<file path="config.mk">
export PLATFORM = asap7
export DESIGN_NAME = vga_80x60_scanner
export DESIGN_NICKNAME = d
export VERILOG_FILES = /design/src/rtl/vga_timing_pkg.sv /design/src/rtl/vga_pix_en.sv /design/src/rtl/vga_80x60_scanner.sv
export SDC_FILE = /design/constraint.sdc
export NUM_CORES = 1
export LEC_CHECK = 0
export ABC_AREA = 1
export BUFFER_PORTS_ARGS = -buffer_cell BUFx3_ASAP7_75t_R
export CORE_UTILIZATION = 52
export CORNER = BC
export DETAILED_ROUTE_END_ITERATION = 16
export PLACE_DENSITY = 0.9
export SYNTH_ARGS = -nofsm -noshare
export SYNTH_HDL_FRONTEND = slang
export SYNTH_SLANG_ARGS = --single-unit
</file>
<file path="constraint.sdc">
# times in ps, capacitances in fF
create_clock -name CLK -period 160 [get_ports CLK]
set_input_delay 16 -clock CLK [delete_from_list [all_inputs] [get_ports CLK]]
set_output_delay 16 -clock CLK [all_outputs]
set_load 3 [all_outputs]
</file>
<file path="src/rtl/vga_timing_pkg.sv">
// VGA 640x480@60 timing constants, counter types
// and RGB332 to RGB444 colour expansion.
package vga_timing_pkg;

  localparam int CLK_DIV    = 4;
  localparam int H_VIS      = 640;
  localparam int H_FP       = 16;
  localparam int H_SYNC     = 96;
  localparam int H_BP       = 48;
  localparam int V_VIS      = 480;
  localparam int V_FP       = 10;
  localparam int V_SYNC     = 2;
  localparam int V_BP       = 33;
  localparam int SCALE_LOG2 = 3;

  localparam int H_TOTAL      = H_VIS + H_FP + H_SYNC + H_BP;
  localparam int H_SYNC_START = H_VIS + H_FP;
  localparam int H_SYNC_END   = H_SYNC_START + H_SYNC;
  localparam int V_TOTAL      = V_VIS + V_FP + V_SYNC + V_BP;
  localparam int V_SYNC_START = V_VIS + V_FP;
  localparam int V_SYNC_END   = V_SYNC_START + V_SYNC;

  typedef logic [9:0] hcnt_t;
  typedef logic [9:0] vcnt_t;

  function automatic logic [11:0] rgb332_to_444(
    input logic [7:0] c
  );
    return {c[7:5], c[7], c[4:2], c[4], c[1:0], c[1:0]};
  endfunction

endpackage

</file>
<file path="src/rtl/vga_pix_en.sv">
// Pixel-rate strobe: one-clock pulse every CLK_DIV
// system clocks, first pulse in the CLK_DIV-th cycle.
module vga_pix_en #(
  parameter int CLK_DIV = 4
) (
  input  logic clk,
  input  logic rst_n,
  output logic pix_en
);

  localparam int W = (CLK_DIV > 1) ? $clog2(CLK_DIV) : 1;
  localparam logic [W-1:0] LAST = W'(CLK_DIV - 1);

  logic [W-1:0] div_q;
  logic [W-1:0] div_d;

  always_comb begin
    pix_en = (div_q == LAST);
    div_d  = pix_en ? '0 : div_q + W'(1);
  end

  always_ff @(posedge clk or negedge rst_n) begin
    if (!rst_n) begin
      div_q <= '0;
    end else begin
      div_q <= div_d;
    end
  end

endmodule

</file>
<file path="src/rtl/vga_80x60_scanner.sv">
// Raster scanner for the 80x60 framebuffer: VGA timing,
// 8x8 replicated read addressing and registered DAC/sync.
module vga_80x60_scanner #(
  parameter int CLK_DIV    = vga_timing_pkg::CLK_DIV,
  parameter int H_VIS      = vga_timing_pkg::H_VIS,
  parameter int H_FP       = vga_timing_pkg::H_FP,
  parameter int H_SYNC     = vga_timing_pkg::H_SYNC,
  parameter int H_BP       = vga_timing_pkg::H_BP,
  parameter int V_VIS      = vga_timing_pkg::V_VIS,
  parameter int V_FP       = vga_timing_pkg::V_FP,
  parameter int V_SYNC     = vga_timing_pkg::V_SYNC,
  parameter int V_BP       = vga_timing_pkg::V_BP,
  parameter int SCALE_LOG2 = vga_timing_pkg::SCALE_LOG2
) (
  input  logic        CLK,
  input  logic        RST_N,
  output logic [12:0] RA2,
  input  logic [7:0]  RD2,
  output logic [11:0] VGA_RGB,
  output logic        VGA_HS,
  output logic        VGA_VS,
  output logic        FRAME_START
);

  import vga_timing_pkg::*;

  localparam hcnt_t H_VIS_C = hcnt_t'(H_VIS);
  localparam hcnt_t H_LAST  = hcnt_t'(H_VIS + H_FP + H_SYNC + H_BP - 1);
  localparam hcnt_t HS_BEG  = hcnt_t'(H_VIS + H_FP);
  localparam hcnt_t HS_END  = hcnt_t'(H_VIS + H_FP + H_SYNC);
  localparam vcnt_t V_VIS_C = vcnt_t'(V_VIS);
  localparam vcnt_t V_LAST  = vcnt_t'(V_VIS + V_FP + V_SYNC + V_BP - 1);
  localparam vcnt_t VS_BEG  = vcnt_t'(V_VIS + V_FP);
  localparam vcnt_t VS_END  = vcnt_t'(V_VIS + V_FP + V_SYNC);

  logic        pix_en;
  logic        visible;
  logic        h_last;
  logic        v_last;
  hcnt_t       hcnt_q, hcnt_d;
  vcnt_t       vcnt_q, vcnt_d;
  logic [11:0] rgb_q, rgb_d;
  logic        hs_q, hs_d;
  logic        vs_q, vs_d;

  vga_pix_en #(
    .CLK_DIV (CLK_DIV)
  ) u_pix_en (
    .clk    (CLK),
    .rst_n  (RST_N),
    .pix_en (pix_en)
  );

  always_comb begin
    h_last  = (hcnt_q == H_LAST);
    v_last  = (vcnt_q == V_LAST);
    visible = (hcnt_q < H_VIS_C) && (vcnt_q < V_VIS_C);
    hcnt_d  = hcnt_q;
    vcnt_d  = vcnt_q;
    rgb_d   = rgb_q;
    hs_d    = hs_q;
    vs_d    = vs_q;
    if (pix_en) begin
      hcnt_d = h_last ? '0 : hcnt_q + hcnt_t'(1);
      if (h_last) begin
        vcnt_d = v_last ? '0 : vcnt_q + vcnt_t'(1);
      end
      // colour and sync describe the same (pre-increment) slot
      rgb_d = visible ? rgb332_to_444(RD2) : '0;
      hs_d  = !((hcnt_q >= HS_BEG) && (hcnt_q < HS_END));
      vs_d  = !((vcnt_q >= VS_BEG) && (vcnt_q < VS_END));
    end
  end

  always_ff @(posedge CLK or negedge RST_N) begin
    if (!RST_N) begin
      hcnt_q <= '0;
      vcnt_q <= '0;
      rgb_q  <= '0;
      hs_q   <= 1'b1;
      vs_q   <= 1'b1;
    end else begin
      hcnt_q <= hcnt_d;
      vcnt_q <= vcnt_d;
      rgb_q  <= rgb_d;
      hs_q   <= hs_d;
      vs_q   <= vs_d;
    end
  end

  assign RA2 = visible ?
    {vcnt_q[SCALE_LOG2 +: 6], hcnt_q[SCALE_LOG2 +: 7]} : '0;

  assign FRAME_START = pix_en && h_last && v_last;
  assign VGA_RGB     = rgb_q;
  assign VGA_HS      = hs_q;
  assign VGA_VS      = vs_q;

endmodule
</file>
# After elaboration in Yosys (flattened, before gate mapping)
# Index checks and enable logic that the tools add are counted.
# totals
ff_bits,36
output_inout_bits,28
elab_cells,31
input_bits,10
# classes
n_lt_le_gt_ge,6
reduce_logical,8
eq_ne,3
addsub,3
n_mux,5
# ops
op,n
"10-bit by 1-bit adder with 10-bit output, second input constant",2
"10-bit equality test, second input constant",2
"10-bit less-than comparator, second input constant",2
"10-bit by 9-bit less-than comparator with 1-bit output, second input constant",2
10-bit two-way mux,2
13-bit two-way mux,1
12-bit two-way mux,1
"10-bit greater-or-equal comparator, second input constant",1
"10-bit by 9-bit greater-or-equal comparator with 1-bit output, second input constant",1
1-bit logical AND,5
"2-bit by 1-bit adder with 2-bit output, second input constant",1
"2-bit equality test, second input constant",1
1-bit zero test,2
2-bit two-way mux,1
2-bit AND reduction,1

# Depth between registers and ports, before layout
# depth
ltp_word,3
depth_mapped,7
mapped_depth_nobuf,6

# Hierarchy
# Synthesis repeated with hierarchy kept, for this count alone.
# unflattened
hier_cells,215
hier_area_um2,30.064
# modules_own_cells
module,seq_area_each_um2,cells_per_inst,n_inst,area_each_um2
vga_80x60_scanner,11.372,210,1,29.000
vga_pix_en,0.758,5,1,1.064

# Least setup slack after synthesis
# Ideal clock, no wire load.
# synth_path
kind,reg-to-output
from,register hcnt_q[9]
to,output RA2[0]
t_required_ps,144.0
n_path_buf,1
setup_slack_ps,-10.5
stages_incl_launch_ff,7
t_arrival_ps,154.5
cell_sequence,DFFASRHQNx1 -> INVx1 -> AND3x2 -> NOR3x1 -> NAND2x2 -> BUFx12f -> NOR2x2
# synth_between
elab_chain_cells,3
# synth_lines
item,line,source
from (decl),vga_80x60_scanner.sv:40,"hcnt_t hcnt_q, hcnt_d;"
from (signal assigned),vga_80x60_scanner.sv:83,hcnt_q <= hcnt_d;
10-bit less-than comparator,vga_80x60_scanner.sv:57,visible = (hcnt_q < H_VIS_C) && (vcnt_q < V_VIS_C);
1-bit logical AND,vga_80x60_scanner.sv:57,
13-bit two-way mux,vga_80x60_scanner.sv:91,assign RA2 = visible ?
to (decl),vga_80x60_scanner.sv:17,"output logic [12:0] RA2,"
# No other way between the ends.

# Worst setup path in the final report
# layout_path
from,register hcnt_q[7]
to,output RA2[12]
# The elaborated chain is that of the path after synthesis.

==> metrics <==
Clk Latency, worst-skew pair 39 ps; Nets 369; Power Density a little under 10,000 nW/µm²; Root Driver BUFx2; Post-Synthesis Cells between 200 and 250; CTS Buffer Depth 2; critical path arrival around 190 ps; M2 wire length ~230 µm; first-pass detailed-route iteration total 3; die height 9.84 µm; YS warnings 1; status finished, violations left; Die W roughly 10 µm; Post-Place Cells 378; total CTS buffers 5; Worst Tran Pin Value approximately 65 ps; Fmax achieved 4.81 GHz; Tot GR Track Use 9.40%; Routed Antenna Nets 0; Row Count 28; largest net degree at the start of global routing 20; I/O pin count 38; Critical Path Source Type flip-flop; CTS tree done; Diodes inserted 0; Syn Std Cell Area between 30 and 40 µm²; fill cell count around 230; Critical Path RT roughly 140 ps; clock-pin slew on the worst setup and hold paths around 26 ps; final setup fails 35; Seq/Total Area, Yosys 38.0%; DPL Wire Length about 490 µm; total grt overflow 0; DR WL M4 between 60 and 70 µm; area grow syn2layout 46.5%; final non-filler cell total around 420; Final Hold Fails 0; share of post-route cells with drive strength above 1 about half; Final min period about 210 ps; Crit Path Max Fanout 7; Final Cell Area between 40 and 50 µm²; crit path capture type primary output; Via density 5.84; Die ar. a little under 100 µm²; Worst IR Drop VDD 4.75 mV; Slew Viols, Final 0; vias post-DR about 2,400; H-tree depth reported by CTS 2; DR iter-0 viols 23; Final Wtd Congestion between 0.5 and 0.6; routed wl M3 405 µm; DRC 0; Initial Util 54.3%; pre-CTS WS -14.1 ps; Max Cap Viol 0; area occupied by multi-input gates roughly 19 µm²; Slew HR 79.7%; Top Layer Used M5; FF+latch area 12.1 µm²; Synth Area per Inst roughly 0.14 µm²; Util after Layout approximately four fifths; Pleak between 30 and 40 nW; final setup margin -47.9 ps; placed cell areas a little over 40 µm²; Setup Skew approximately 5 ps; Core ar. roughly 59 µm²; failing checks negative setup slack; Hold Path Class input port to flip-flop; Synth top area share 38.0%; RSZ-0062 raised after global routing true; count of cell types in the netlist 31; clock sink count 32; category of the critical setup timing path flip-flop to primary output; first-pass GRT wire length 1.15 mm; wire per inst ~1.7 µm; largest area contributor in the netlist DFFASRHQNx1; Synth area leaders DFFASRHQNx1 38%, NAND2x1 11%, NOR2x2 8.2%; final wirelength just over 700 µm; fin crit share 130%; Port Buffer Count 37; vias in the first global route between 2,000 and 2,500; post-synthesis register bit count 32
## worst paths after layout
path                                          from                       to  slack, ps  depth (start not counted)
min in group asynchronous                    RST_N    vcnt_q[2]$_DFFE_PN0P_          9                          4
max in group asynchronous                    RST_N    vcnt_q[3]$_DFFE_PN0P_         96                          5
min reg2reg                VGA_RGB[10]$_DFFE_PN0P_  VGA_RGB[10]$_DFFE_PN0P_         51                          3
min                                         RD2[6]  VGA_RGB[10]$_DFFE_PN0P_       0.09                          4
max reg2reg                  hcnt_q[6]$_DFFE_PN0P_    hcnt_q[9]$_DFFE_PN0P_        -21                          7
max                          hcnt_q[7]$_DFFE_PN0P_                  RA2[12]        -48                          7
## worst max-delay path, cell delays in order (launching register included)
cell and delay [ps]:
DFFASRHQNx1 51, INVx3 9, AND3x4 23, NOR3x2 10
NAND2x2 13, BUFx6f 20, NOR2x1 9, BUFx3 15
## layout make-up
cell class | count | area share [%]
flip-flops and latches | 32 | 25.9
multi-input cells | 150 | 39.6
repair buffers | 114 | 24.0
well taps | 56 | 3.49
inverters | 24 | 2.43
tie cells | 32 | 2.99
clock buffers | 7 | 1.53
## cell families after synthesis
group	synth area share (%)
XOR/XNOR	4.02
other	0.137
buffers and inverters	8.58
flip-flops	38.0
AO/OA/AOI/OAI	11.4
AND/OR/NAND/NOR	37.9
## through the flow
stage | TNS [ps] | hold slack, ps | power (mW)
after floorplan | -156 | -9.79 | 0.230
after global placement | -199 | 26.9 | 0.251
after detailed placement | -285 | 26.8 | 0.252
after CTS | -918 | 2.11 | 0.452
after global routing | -1029 | 0.385 | 0.465
final | -882 | 0.0934 | 0.457
## where the power goes
group          leakage, nW  total (mW)  internal (mW)  switching [mW]
clock                0.522       0.204         0.0981           0.105
sequential            3.51       0.200          0.199         0.00123
combinational         28.8      0.0527         0.0213          0.0314
## sequential cells by signal, indices dropped and copies added, names as in the netlist
register	count
hcnt_q	10
vcnt_q	10
VGA_VS	1
VGA_RGB	8
u_pix_en.div_q	2
VGA_HS	1
## repair_timing
action	CTS	global route
pin swaps	16	15
setup buffers	16	7
gates resized for setup	24	13
setup endpoints to repair	36	38
hold endpoints to repair	40	0
hold buffers	12	0
## cells in the final DEF, fill, tap and decap left out
cell / Yosys / layout
BUFx3: 4 / 77
NAND2x1: 40 / 37
DFFASRHQNx1: 32 / 32
TIEHIx1: 1 / 32
BUFx6f: 1 / 24
NOR2x2: 18 / 22
INVx1: 20 / 19
BUFx2: 5 / 17
NOR2x1: 20 / 16
OAI21x1: 16 / 16
AOI21x1: 10 / 10
XOR2x2: 7 / 7
AND2x2: 9 / 7
NAND3x2: 2 / 6
NAND2x2: 2 / 5
INVx2: 3 / 4
AO21x1: 4 / 4
NAND3x1: 7 / 3
AND3x4: 0 / 2
NOR3x2: 0 / 2
OR5x1: 2 / 2
AND2x4: 0 / 2
NOR3x1: 4 / 2
BUFx8: 0 / 2
INVx3: 1 / 1
AND3x1: 2 / 1
AND4x1: 1 / 1
OR2x2: 1 / 1
OA22x2: 1 / 1
OR4x1: 1 / 1
OA21x2: 1 / 1
XNOR2x2: 1 / 1
BUFx4f: 2 / 1
## synthesized netlist by cell type, drive strengths merged
library cell	count
OR5	2
NAND3	9
AND4	1
OA22	1
OA21	1
XNOR2	1
NAND2	42
OR4	1
AND3	3
INV	24
TIEHI	1
NOR3	4
AND2	9
OAI21	16
AOI21	10
XOR2	7
BUF	14
OR2	1
DFFASRHQN	32
AO21	4
NOR2	38
## per-layer routing
layer / track usage [%] / vias up
M3: 21.4 / 151
M7: 0 / -
M2: 19.0 / 1330
M1: - / 919
M6: 0 / 0
M4: 2.29 / 24
M5: 2.60 / 0
No activity file was read; power rests on OpenSTA's default activity.
